<file path="config.mk">
export PLATFORM = ihp-sg13g2
export DESIGN_NAME = led_pulse_stretcher
export DESIGN_NICKNAME = d
export VERILOG_FILES = /design/src/rtl/led_pkg.sv /design/src/rtl/led_pulse_stretcher_sat_counter.sv /design/src/rtl/led_pulse_stretcher.sv
export SDC_FILE = /design/constraint.sdc
export NUM_CORES = 1
export LEC_CHECK = 0
export ABC_CLOCK_PERIOD_IN_PS = 2420
export BUFFER_PORTS_ARGS = -buffer_cell sg13g2_buf_2
export CORE_UTILIZATION = 40
export CTS_CLUSTER_DIAMETER = 40
export DETAILED_ROUTE_END_ITERATION = 8
export SLEW_MARGIN = 25
export SYNTH_ARGS = -nofsm -noshare
export SYNTH_HDL_FRONTEND = slang
export SYNTH_HIERARCHICAL = 1
export SYNTH_SLANG_ARGS = --single-unit
</file>
<file path="constraint.sdc">
create_clock -name clk -period 2.42 [get_ports clk]
set_input_delay 0.242 -clock clk [delete_from_list [all_inputs] [get_ports clk]]
set_output_delay 0.242 -clock clk [all_outputs]
set_load 0.02 [all_outputs]
</file>
<file path="src/rtl/led_pkg.sv">
// Shared definitions for the LED pulse stretcher.
//   LED_IDLE / LED_ON / LED_GAP : FSM state encodings
//   DEF_ON_CNT / DEF_OFF_CNT    : default blink timing at 12 MHz
//   max_int()                   : elaboration-time helper for sizing counters
package led_pkg;

  localparam logic [1:0] LED_IDLE = 2'd0;
  localparam logic [1:0] LED_ON   = 2'd1;
  localparam logic [1:0] LED_GAP  = 2'd2;

  // 200 ms on, 20 ms forced gap at 12 MHz
  localparam int DEF_ON_CNT  = 2400000;
  localparam int DEF_OFF_CNT = 240000;

  function automatic int max_int(input int a, input int b);
    return (a > b) ? a : b;
  endfunction

endpackage

</file>
<file path="src/rtl/led_pulse_stretcher_sat_counter.sv">
// Saturating up/down counter with a sticky "dropped at saturation" flag.
//   clk, rst_n : clock, asynchronous active-low reset
//   inc, dec   : count up / count down; both together hold the value
//   clr_flag   : synchronous clear of the sticky flag (a new drop wins)
//   count      : current value, saturates at 2^W-1 and floors at 0
//   sat_flag   : sticky, set when an increment is lost at saturation
module sat_counter #(
  parameter int W = 4
) (
  input  logic         clk,
  input  logic         rst_n,
  input  logic         inc,
  input  logic         dec,
  input  logic         clr_flag,
  output logic [W-1:0] count,
  output logic         sat_flag
);
  import led_pkg::*;

  localparam logic [W-1:0] CNT_MAX = {W{1'b1}};

  logic up_only;
  logic dn_only;
  logic drop;

  assign up_only = inc & ~dec;
  assign dn_only = dec & ~inc;
  assign drop    = up_only & (count == CNT_MAX);

  always_ff @(posedge clk or negedge rst_n) begin
    if (!rst_n) begin
      count    <= '0;
      sat_flag <= 1'b0;
    end else begin
      if (up_only && (count != CNT_MAX)) begin
        count <= count + 1'b1;
      end else if (dn_only && (count != '0)) begin
        count <= count - 1'b1;
      end
      // A drop in the same cycle as a clear keeps the flag set
      if (drop) begin
        sat_flag <= 1'b1;
      end else if (clr_flag) begin
        sat_flag <= 1'b0;
      end
    end
  end

endmodule

</file>
<file path="src/rtl/led_pulse_stretcher.sv">
// Turns single-cycle events into visible LED blinks with a guaranteed
// on-time and a guaranteed off-gap; events arriving mid-blink are queued.
//   clk       : 12 MHz system clock
//   rst_n     : asynchronous active-low reset
//   event_in  : single-cycle event strobe
//   clear_ovf : synchronous clear of the overflow flag
//   led_out   : registered LED pad drive (LED_ACTIVE_VALUE lights it)
//   busy      : registered, high in ON and GAP
//   pending   : queued events still to be blinked
//   overflow  : sticky, an event was dropped with the queue full
module led_pulse_stretcher
  import led_pkg::*;
#(
  parameter int   ON_CNT           = DEF_ON_CNT,
  parameter int   OFF_CNT          = DEF_OFF_CNT,
  parameter int   PEND_W           = 4,
  parameter logic LED_ACTIVE_VALUE = 1'b0
) (
  input  logic              clk,
  input  logic              rst_n,
  input  logic              event_in,
  input  logic              clear_ovf,
  output logic              led_out,
  output logic              busy,
  output logic [PEND_W-1:0] pending,
  output logic              overflow
);

  localparam int CW = $clog2(max_int(ON_CNT, OFF_CNT) + 1);
  localparam logic [CW-1:0] ON_LAST  = CW'(ON_CNT - 1);
  localparam logic [CW-1:0] OFF_LAST = CW'(OFF_CNT - 1);

  logic [1:0]    state_q;
  logic [1:0]    state_d;
  logic [CW-1:0] cnt_q;
  logic [CW-1:0] cnt_d;
  logic          gap_end;
  logic          led_d;
  logic          busy_d;
  logic          pend_inc;
  logic          pend_dec;

  assign gap_end = (state_q == LED_GAP) && (cnt_q == OFF_LAST);

  // State register
  always_ff @(posedge clk or negedge rst_n) begin
    if (!rst_n) begin
      state_q <= LED_IDLE;
      cnt_q   <= '0;
      led_out <= ~LED_ACTIVE_VALUE;
      busy    <= 1'b0;
    end else begin
      state_q <= state_d;
      cnt_q   <= cnt_d;
      led_out <= led_d;
      busy    <= busy_d;
    end
  end

  // Next-state and timing counter
  always_comb begin
    state_d = state_q;
    case (state_q)
      LED_IDLE: if (event_in) state_d = LED_ON;
      LED_ON:   if (cnt_q == ON_LAST) state_d = LED_GAP;
      LED_GAP: begin
        // Chain straight into the next blink when anything is queued,
        // including an event landing on this very cycle
        if (gap_end) state_d = ((pending != '0) || event_in) ? LED_ON : LED_IDLE;
      end
      default:  state_d = LED_IDLE;
    endcase

    cnt_d = cnt_q;
    if (state_d != state_q) begin
      cnt_d = '0;
    end else if (state_q != LED_IDLE) begin
      cnt_d = cnt_q + 1'b1;
    end
  end

  // Outputs: registered from the next state so they track state_q exactly
  always_comb begin
    led_d  = (state_d == LED_ON) ? LED_ACTIVE_VALUE : ~LED_ACTIVE_VALUE;
    busy_d = (state_d != LED_IDLE);
  end

  // Queue accounting. An event in IDLE starts a blink directly and is not
  // queued. On the last gap cycle one queued event is consumed; if an event
  // arrives on that same cycle inc and dec cancel, which is total-1 exactly.
  assign pend_inc = event_in & (state_q != LED_IDLE);
  assign pend_dec = gap_end;

  sat_counter #(
    .W(PEND_W)
  ) u_pend (
    .clk      (clk),
    .rst_n    (rst_n),
    .inc      (pend_inc),
    .dec      (pend_dec),
    .clr_flag (clear_ovf),
    .count    (pending),
    .sat_flag (overflow)
  );

endmodule

</file>
=== Word level (Yosys, flattened, before mapping) ===
Index checks and enable logic that the tools add are counted.

* Register bits after elaboration: 31
* Input bits: 4
* Output and inout bits: 7
* Logic and storage cells: 46

* $add $sub $neg: 3
* Equal/unequal tests: 8
* Mux-type cells: 12
* Bitwise gates (word level): 6
* Reduce and logical (&&, ||, !) cells: 11

{| class="wikitable"
|+ Operator list
! cell !! count
|-
| $mux 22 || 2
|-
| $add 22x1->22 const B || 1
|-
| $eq 22x18->1 const B || 1
|-
| $eq 22x22->1 const B || 1
|-
| $reduce_bool 2->1 || 5
|-
| $mux 4 || 2
|-
| $mux 2 || 3
|-
| $pmux 2 s3 || 1
|-
| $add 4x1->4 const B || 1
|-
| $and 1x1->1 || 4
|-
| $eq 2x1->1 const B || 2
|-
| $eq 4x4->1 const B || 1
|-
| $mux 1 || 4
|-
| $ne 4x4->1 const B || 1
|-
| $reduce_bool 4->1 || 1
|-
| $sub 4x1->4 const B || 1
|-
| $logic_and 1x1->1 || 3
|-
| $eq 2x2->1 const B || 1
|-
| $logic_not 2->1 || 1
|-
| $ne 2x2->1 || 1
|-
| $not 1->1 || 2
|-
| $logic_or 1x1->1 || 1
|}

=== Longest topological paths before layout ===
Gate-level depths: netlist of run 1.

* Depth after elaboration: 7
* Depth in mapped cells: 8
* Gate-level depth less buffers: 8

=== Cells and area by module ===
Netlist of run 1, hierarchy kept.

{| class="wikitable"
|+ Modules (own cells, without submodules)
! module !! instances !! cells an instance !! area each (um2) !! seq. area each (um2)
|-
| led_pulse_stretcher || 1 || 170 || 2728.7 || 1273.7
|-
| sat_counter || 1 || 40 || 586.0 || 244.9
|}

=== Worst setup path before layout of run 1 ===
OpenSTA, ideal clock, no wires.

* Path type: register -> register
* From: register cnt_q[1]
* To: register cnt_q[19]
* Setup time: 0.119 ns
* Arrival: 1.190 ns
* Data required time: 2.301 ns
* Setup slack: 1.111 ns
* Stages on the path, launching flop included: 9
* Path buffers: 2
* Period minus slack after synthesis: 1.309 ns
* Cell sequence: dfrbpq_1 nand4_1 nor2_2 nand4_1 a22oi_1 buf_8 buf_8 nor3_1 a21o_1

* Longest elaborated chain between the ends: 6
* Elaborated cells on any way between the ends: 11
* Classes of those cells: 1 x add/sub; 3 x eq/ne; 5 x mux; 2 x reduce/logical

{| class="wikitable"
|+ RTL lines
! what !! line !! text
|-
| from (decl) || led_pulse_stretcher.sv:35 || <nowiki>logic [CW-1:0] cnt_q;</nowiki>
|-
| from (signal assigned) || led_pulse_stretcher.sv:54 || <nowiki>cnt_q <= cnt_d;</nowiki>
|-
| branches (longest 6 deep; another with $add 22x1->22) || -- ||
|}

Parallel ways; which one is timed is not known. The select of a mux whose other input is x is not followed.
A chain may end at the register's enable or synchronous reset.

=== Worst setup path in the final report of run 1 ===
* From: register cnt_q[9]
* To: register cnt_q[17]

The elaborated chain is that of the path after synthesis.

==> results.md, run 1 <==
* Status: finished, final reports clean
* Seq cells post-synth at 31
* Starting Density at between 40 and 50%
* Top Metal Used: Metal5
* Vias in the first global route at ~1,500
* Worst path max stage delay at ~0.30 ns
* Worst-path clk slew at approximately 0.040 ns
* Vias per cell at between 6 and 7
* Mean Syn Cell Area at 15.8 um2
* Slowest stage cell on the critical path: a22oi_1
* Crit Path Class: flip-flop to flip-flop
* Area share of the largest cell type after synthesis at 45.8%
* Die Span X at 126 um
* Unrepaired setup endpoints after global routing: false
* Fin. Hold Viols at 0
* CP max FO at 7
* Rows at 23
* Worst setup EP type: flip-flop
* Drc violations at 0
* Share of layout cells above drive strength 1 at between 10 and 15%
* Total CTS buffers at 9
* CTS-repair resized insts at 0
* Max Cap Viol at 0
* Setup TNS at 0 ns
* Final Cell Area at 0.00352 mm2
* Tapcells at 0
* CP Depth at 8
* CP Launch Point: cnt_q[9]$_DFFE_PN0P_
* Root buf cell: buf_4
* H-tree depth at 3
* Pwr/cell area at 375 mW/mm2
* Leak at between 200 and 300 nW
* Measured slew at the worst slew-check pin at around 0.4 ns
* CTS tree: built
* Syn Nets at approximately 210
* GRT Total Usage at about 5%
* Clk Latency, worst-skew pair at 0.22 ns
* Detailed Route WL at between 5 and 6 mm
* Initial antenna violation count at 0
* Total die area at between 0.015 and 0.02 mm2
* Area after DPL at between 0.003 and 0.004 mm2
* CP startpoint kind: flip-flop
* WL Metal3 at between 2 and 2.5 mm
* Seq/Total Area, Yosys at approximately 46%
* Ports at 11
* Synth area leader: dfrbpq_1
* YS warnings at 4
* Drt wl/cell at about 22 um
* Reg-to-reg slack, setup at ~0.57 ns
* Deepest clock path buffer count at 2
* Post-Synthesis Cells at 210
* DRT Pass-1 Iters at 4
* First-pass GRT wire length at ~8.7 mm
* Largest net degree at the start of global routing at 9
* Post-CTS Setup Inserts at 0
* Setup slack after layout at about 0.57 ns
* Clk_skew at roughly 0.0054 ns
* Pre-CTS setup slack at 0.586 ns
* RR Startpoint: cnt_q[9]$_DFFE_PN0P_
* Max Clk Rate at about 0.54 GHz
* Worst-path cell chain: nand4_1 -> nor4_2 -> nand4_1 -> a22oi_1 -> buf_1 -> buf_1 -> o21ai_1 -> a21o_1
* # hold bufs at CTS at 0
* GRT overflow at 0
* Max-fanout violation count at 0
* Initial DRC count at ~90
* Final period utilization at between 70% and 80%
* Crit path to: cnt_q[17]$_DFFE_PN0P_
* Setup violations, final at 0
* Fin nets at between 200 and 250
* Clock sinks at 31
* Synth area leaders: dfrbpq_1, o21ai_1, a21o_1
* Worst min-delay path class: primary input to async pin
* R2R cell count at 8
* Delay-heaviest family, CP: simple AND/OR/NAND/NOR gates
* Max VDD drop at around 2.3 mV
* Core area at 0.00789 mm2
* DRT Metal2 WL at about 2.8 mm
* Clock period minus worst slack at approximately 1.9 ns
* Slew Limit Headroom at a little over four fifths
* Crit Reg-Reg Endpoint: cnt_q[17]$_DFFE_PN0P_
* Layout area overhead at 6.19%
* Crit path buf inv count at 2
* Synthesized area at 0.00331 mm2
* Unique masters post-synth at 34
* Crit path DAT at between 1.5 and 2 ns
* DRT antenna net count at 0
* Chip height at 126 um
* Pins Over Slew Limit at 0
* I/O Buffers at 10
* Worst Path Required at 2.53 ns
* ANT cells at 0
* Total number of vias at approximately 1,500
* WL Metal4 at 44 um
* Post-DP HPWL at 3.82 mm
* Final Wtd Congestion at roughly 0.45
* Finished Core Util at between 40% and 50%
==> cell usage in the layout, fill, tap and decap left out, drive strengths merged <==
| cell | count |
|---|---|
| dfrbpq | 31 |
| buf | 31 |
| o21ai | 19 |
| nor2 | 18 |
| nand2 | 15 |
| nor3 | 15 |
| inv | 13 |
| a21o | 11 |
| a21oi | 10 |
| nor2b | 9 |
| nand4 | 8 |
| nand3 | 8 |
| nand2b | 8 |
| and2 | 7 |
| nor4 | 7 |
| xor2 | 6 |
| a22oi | 4 |
| mux2 | 4 |
| or2 | 4 |
| or4 | 2 |
| and4 | 1 |
| xnor2 | 1 |
| and3 | 1 |
| nand3b | 1 |
| a221oi | 1 |
| or3 | 1 |
==> power by group <==
group / internal (W) / switching [W]
Clock: 0.000137 / 0.000116
Combinational: 0.0000899 / 0.000129
Sequential: 0.000792 / 0.0000553
==> final cells by class <==
class                           instances  area, um2
Clock buffer                            9        131
Clock inverter                          1       5.44
Fill cell                             491       4370
Inverter                               12       65.3
Multi-Input combinational cell        161       1620
Sequential cell                        31       1520
Timing Repair Buffer                   22        178
==> cells in the mapped netlist, drive strengths merged <==
cell type,n
a22oi,4
mux2,4
or4,2
nand2,15
nor3,15
or2,4
nand4,8
or3,1
a221oi,1
nor2b,9
and3,1
and2,7
dfrbpq,31
and4,1
a21oi,10
xnor2,1
inv,12
a21o,11
nand3b,1
xor2,6
nor4,7
buf,6
nor2,18
o21ai,19
nand2b,8
nand3,8
==> registers in the layout, indices dropped and copies added (netlist names) <==
register,cells
cnt_q,22
u_pend/count,4
state_q,2
busy,1
led_out,1
u_pend/sat_flag,1
==> worst min path at each step <==
stage	from	endpoint	slack, ns	cells past startpoint
6_report	rst_n	state_q[1]$_DFF_PN0_	0.21	1
5_1_grt	rst_n	state_q[1]$_DFF_PN0_	0.20	1
4_1_cts	rst_n	state_q[1]$_DFF_PN0_	0.22	1
3_5_place_dp	state_q[0]$_DFF_PN0_	busy$_DFF_PN0_	0.28	1
3_3_place_gp	u_pend/sat_flag$_DFFE_PN0P_	u_pend/sat_flag$_DFFE_PN0P_	0.28	2
2_1_floorplan	cnt_q[7]$_DFFE_PN0P_	cnt_q[7]$_DFFE_PN0P_	0.29	2
==> logic make-up (layout without fill, tap and decap cells) <==
| family | after synthesis | in the layout | share of synthesized area, % |
|---|---|---|---|
| and+or+nand+nor | 105 | 105 | 29.8 |
| DFF | 31 | 31 | 45.8 |
| AOI/OAI and AO/OA | 45 | 45 | 13.9 |
| xor gates and xnor gates | 7 | 7 | 3.07 |
| muxes | 4 | 4 | 2.19 |
| buffers and inverters | 18 | 44 | 5.25 |
==> metrics by stage <==
step                      cells  total power (W)  hold WS [ns]
after floorplan             210          0.00102         0.291
after global placement      226          0.00107         0.277
after detailed placement    226          0.00107         0.282
after CTS                   236          0.00133         0.216
after global routing        236          0.00139         0.200
final                       236          0.00132         0.214
==> layer usage <==
metal / global-route usage, % / up-vias
Metal2: 12.9 / 689
Metal4: 0 / 5
Metal3: 7.50 / 14
Metal5: 0 / -
Metal1: - / 816
No activity file was read; power rests on OpenSTA's default activity.
==> run 2, diff against run 1 <==
Settings changed: ABC_CLOCK_PERIOD_IN_PS 2420 to 1700.
Clock period 2.42 ns to 1.7 ns, I/O delays scaled along.
==> run 2 against run 1 <==
Net effect: worst setup slack worse by 0.37 ns; final area up 2.0%; total power rose by 43%; largest cell class unchanged.
==> results.md, run 2 (same netlist as run 1, synthesis figures left out) <==
* Status: finished, final reports clean
* Leak at 284 nW
* Layout area overhead at 8.32%
* Vias in the first global route at between 1,500 and 2,000
* Pwr/cell area at around 530 mW/mm2
* Clk Latency, worst-skew pair at 0.22 ns
* GRT overflow at 0
* Vias per cell at 6.43
* GRT Total Usage at 5.08%
* Total number of vias at approximately 1,600
* WL Metal4 at between 70 and 80 um
* Fin nets at about 250
* Most flops, register: cnt_q
* Detailed Route WL at approximately 5.2 mm
* I/O Buffers at 10
* Commonest cells after routing, fill and taps aside: dfrbpq_1, o21ai_1, buf_1, nor2_1, nand2_1
* CP Launch Point: cnt_q[1]$_DFFE_PN0P_
* H-tree depth at 3
* Clock period minus worst slack at roughly 1.5 ns
* Root buf cell: buf_4
* First-pass GRT wire length at 9.10 mm
* Largest register FFs at 22
* Max Clk Rate at roughly 0.66 GHz
* Fin. Hold Viols at 0
* R2R cell count at 8
* ANT cells at 0
* Pwr Total at 0.00189 W
* Clock sinks at 31
* Max Cap Viol at 0
* Drt wl/cell at 21.3 um
* Clk_skew at between 0.003 and 0.004 ns
* Ports at 11
* Chip height at between 100 and 150 um
* Total CTS buffers at 9
* Worst min-delay path class: primary input to flip-flop
* Share of layout cells above drive strength 1 at between 10% and 20%
* CP max FO at 7
* Largest registers: cnt_q x22, u_pend/count x4, state_q x2
* Reg-to-reg slack, setup at just under 0.2 ns
* RR Startpoint: cnt_q[1]$_DFFE_PN0P_
* Setup TNS at 0 ns
* Initial DRC count at 63
* Crit Reg-Reg Endpoint: cnt_q[9]$_DFFE_PN0P_
* DRT Metal2 WL at 2.75 mm
* Total die area at around 0.016 mm2
* Rows at 23
* Largest net degree at the start of global routing at 9
* Final Wtd Congestion at about 0.45
* Finished Core Util at a little under half
* DRT antenna net count at 0
* Measured slew at the worst slew-check pin at 0.303 ns
* Worst setup EP type: flip-flop
* Slew Limit Headroom at between 80% and 90%
* Post-DP HPWL at between 3 and 4 mm
* Max VDD drop at just under 3 mV
* Crit Path Class: flip-flop to flip-flop
* Final period utilization at between 80 and 90%
* CP startpoint kind: flip-flop
* Max-fanout violation count at 0
* Die Span X at 126 um
* Starting Density at 42.0%
* WL Metal3 at roughly 2.4 mm
* Crit path DAT at 1.61 ns
* CTS tree: built
* Crit path to: cnt_q[9]$_DFFE_PN0P_
* Initial antenna violation count at 0
* Worst-path clk slew at around 0.040 ns
* Pins Over Slew Limit at 0
* Deepest clock path buffer count at 2
* DRT Pass-1 Iters at 4
* Tapcells at 0
* Core area at approximately 0.0079 mm2
* Drc violations at 0
* Commonest non-fill, non-tap cell in the layout: dfrbpq_1
* Setup violations, final at 0
* Worst Path Required at 1.80 ns
[run 2: what timing repair did]
action / 4_1_cts / 5_1_grt
setup buffers: 0 / 1
hold buffers: 0 / 0
endpoints found under the setup margin: 0 / 10
resized for setup: 0 / 1
[run 2: final cells by class]
type | count | area, um2
Clock inverter | 1 | 5.44
Fill cell | 465 | 4300
Sequential cell | 31 | 1520
Multi-Input combinational cell | 161 | 1630
Timing Repair Buffer | 30 | 238
Clock buffer | 9 | 131
Inverter | 12 | 65.3
[run 2: worst max-delay path, stage by stage, from the launching register on]
cell      delay [ns]
dfrbpq_1        0.25
nand4_1         0.23
nor2_2          0.12
nand4_1         0.15
a22oi_1         0.12
buf_2           0.13
buf_1           0.16
o21ai_1         0.10
mux2_1          0.12
[run 2: worst min-delay path by stage]
stage / from / to / cells after the start
after floorplan: rst_n / busy$_DFF_PN0_ / 0
after detailed placement: u_pend/sat_flag$_DFFE_PN0P_ / u_pend/sat_flag$_DFFE_PN0P_ / 2
after global routing: clear_ovf / u_pend/sat_flag$_DFFE_PN0P_ / 3
final: clear_ovf / u_pend/sat_flag$_DFFE_PN0P_ / 3
after CTS: clear_ovf / u_pend/sat_flag$_DFFE_PN0P_ / 3
after global placement: u_pend/sat_flag$_DFFE_PN0P_ / u_pend/sat_flag$_DFFE_PN0P_ / 2
[run 2: stage by stage]
step / std cells / worst slack (ns) / hold WS, ns / cell area (um2)
floorplan: 210 / 0.391 / 0.267 / 3310
global placement: 233 / 0.148 / 0.287 / 3440
detailed placement: 233 / 0.0997 / 0.283 / 3440
CTS: 243 / 0.0834 / 0.123 / 3570
global route: 244 / -0.00728 / 0.113 / 3590
finish: 244 / 0.194 / 0.139 / 3590
[run 2: report_power, final]
group / switching [W] / internal [W] / total (W)
combinational: 0.000185 / 0.000130 / 0.000314
clock: 0.000169 / 0.000195 / 0.000364
sequential: 0.0000794 / 0.00113 / 0.00121
total: 0.000433 / 0.00145 / 0.00189
[run 2: layer usage]
layer,vias to the layer above,GRT usage (%),share of wire (%)
Metal2,710,12.5,53
Metal3,24,8.32,46
Metal5,-,0,0
Metal1,834,-,-
Metal4,0,0,1.5
==> run 3, diff against run 2 <==
==> constraint.sdc (replaced) <==
create_clock -name clk -period 1.7 [get_ports clk]
set_input_delay 0 -clock clk [delete_from_list [all_inputs] [get_ports clk]]
set_output_delay 0 -clock clk [all_outputs]
set_load 0.02 [all_outputs]
==> run 3 against run 2 <==
Net effect: non-clock buffer count grew 3; count of clock-buffer cells in the layout is the same; combinational power grew 2%; sequential power is essentially flat; clock power grew 3%; register-to-register slack lost 0.04 ns; critical path depth is the same; flip-flop and latch count is the same; clock skew grew 0.0057 ns; die area is the same; via count grew 1.4%.
==> results.md, run 3 (same netlist as run 1, synthesis figures left out) <==
* R2R cell count at 8
* Depth of the worst hold-timing path at 5
* Reg-to-reg slack, setup at approximately 0.15 ns
* Non-filler instance count after layout at 247
* Share of layout cells above drive strength 1 at a little under an eighth
* Root buf cell: buf_4
* Total die area at 0.0159 mm2
* RR Startpoint: cnt_q[13]$_DFFE_PN0P_
* Clk_skew at roughly 0.009 ns
* Slowest stage cell on the critical path: dfrbpq_1
* DRT Metal2 WL at 3.03 mm
* Rows at 23
* CP startpoint kind: flip-flop
* DRT antenna net count at 0
* Drt wl/cell at roughly 22 um
* Pwr Total at 0.00191 W
* Hold EP: busy$_DFF_PN0_
* Vias per cell at 6.44
* Die Span X at around 130 um
* I/O Buffers at 10
* Worst min-delay path class: primary input to flip-flop
* Setup violations, final at 0
* Tapcells at 0
* Fill count at 487
* Max-fanout violation count at 0
* Total CTS buffers at 9
* Starting Density at 42.0%
* Layout area overhead at 9.52%
* Chip height at roughly 130 um
* Max VDD drop at 6.36 mV
* Largest register FFs at 22
* WL Metal4 at 63 um
* Fin nets at approximately 250
* Drc violations at 0
* Crit Reg-Reg Endpoint: cnt_q[14]$_DFFE_PN0P_
* Commonest cells after routing, fill and taps aside: dfrbpq_1, buf_1, o21ai_1, nor2_1, nand2_1
* Crit Path Class: flip-flop to flip-flop
* Sequential cell area at 0.00152 mm2
* Pre-CTS setup slack at roughly 0.12 ns
* Largest net degree at the start of global routing at 9
* Slew Limit Headroom at 88.0%
* Pwr/cell area at roughly 520 mW/mm2
* Status: finished, final reports clean
* CP max FO at 8
* Worst hold slack at between 0.06 and 0.07 ns
* Measured slew at the worst slew-check pin at approximately 0.3 ns
* Worst-path cell chain: nand3_1 -> nor4_2 -> nand4_1 -> a22oi_1 -> buf_2 -> buf_1 -> o21ai_1 -> a21o_1
* Total number of vias at about 1,600
* Clock period minus worst slack at about 1.5 ns
* Hold Crit Start: event_in
* Commonest non-fill, non-tap cell in the layout: dfrbpq_1
* GRT Total Usage at under 10%
* Leak at 277 nW
* Crit path DAT at about 1.7 ns
* WL Metal3 at 2.46 mm
* Max Cap Viol at 0
* Clk Latency, worst-skew pair at 0.23 ns
* Largest registers: cnt_q x22, u_pend/count x4, state_q x2
* CTS tree: built
* Worst-path clk slew at around 0.040 ns
* ANT cells at 0
* Final period utilization at about nine tenths
* Initial DRC count at 88
* Setup slack after layout at between 0.15 and 0.2 ns
* Post-DP HPWL at just over 4 mm
* H-tree depth at 3
* Deepest clock path buffer count at 2
* Detailed Route WL at 5.55 mm
* Core area at a little under 0.008 mm2
* Ports at 11
* GRT overflow at 0
* Most flops, register: cnt_q
* Fin. Hold Viols at 0
* Final Wtd Congestion at 0.449
* Worst Path Required at between 1.5 and 2 ns
* Pins Over Slew Limit at 0
* Initial antenna violation count at 0
* Worst path max stage delay at 0.24 ns
* Worst setup EP type: flip-flop
* Max Clk Rate at 0.646 GHz
* Clock sinks at 31
* First-pass GRT wire length at about 9.3 mm
* Placed instance count at 233
* Multi-input gate area at ~0.0016 mm2
* DRT Pass-1 Iters at 4
* Vias in the first global route at 1,592
## run 3: cell types whose count changed in the layout (fill, tap and decap cells not counted)
cell	delta
dlygate4sd3_1	+2
buf_1	+1
## run 3: critical path: cells and delay by family, from the launching register on
family	cells	cell delay (ns)
AOI/OAI and AO/OA	3	0.36
and+or+nand+nor	3	0.54
buffers and inverters	2	0.30
DFF	1	0.24
## run 3: stage by stage
stage                     cell area, um2  util, %  TNS (ns)
after floorplan                     3310        -         0
after global placement              3440     43.6         0
after detailed placement            3440     43.6         0
after CTS                           3590     45.5         0
after global routing                3630     46.0   -0.0796
final                               3630     46.0         0
## run 3: cell type report
class | count | area share [%]
multi-input cells | 161 | 45.0
inverters | 12 | 1.80
clock inverters | 1 | 0.150
repair buffers | 33 | 7.65
flip-flops and latches | 31 | 41.8
clock buffers | 9 | 3.60
## run 3: what timing repair did
action / 4_1_cts / 5_1_grt
resized for setup: 0 / 1
endpoints found under the setup margin: 0 / 11
hold buffers: 1 / 1
hold endpoints to repair: 1 / 4
setup buffers: 0 / 2
## run 3: worst max-delay path by stage
stage                               start                    end  slack [ns]
finish              cnt_q[13]$_DFFE_PN0P_  cnt_q[14]$_DFFE_PN0P_        0.15
global route        cnt_q[16]$_DFFE_PN0P_  cnt_q[14]$_DFFE_PN0P_       -0.02
CTS                 cnt_q[16]$_DFFE_PN0P_  cnt_q[14]$_DFFE_PN0P_        0.11
detailed placement  cnt_q[16]$_DFFE_PN0P_  cnt_q[14]$_DFFE_PN0P_        0.12
global placement    cnt_q[16]$_DFFE_PN0P_  cnt_q[13]$_DFFE_PN0P_        0.15
floorplan            cnt_q[1]$_DFFE_PN0P_  cnt_q[19]$_DFFE_PN0P_        0.39
## run 3: routing by layer
metal | up-vias | share of wire (%) | track usage (%)
Metal1 | 836 | - | -
Metal2 | 729 | 55 | 13.6
Metal3 | 25 | 44 | 8.36
Metal4 | 0 | 1.1 | 0
Metal5 | - | 0 | 0
## run 3: where the power goes
| group | switching (W) | internal (W) | total [W] |
|---|---|---|---|
| Sequential | 0.0000832 | 0.00113 | 0.00121 |
| Clock | 0.000180 | 0.000195 | 0.000376 |
| Combinational | 0.000188 | 0.000132 | 0.000320 |
| Total | 0.000451 | 0.00145 | 0.00191 |
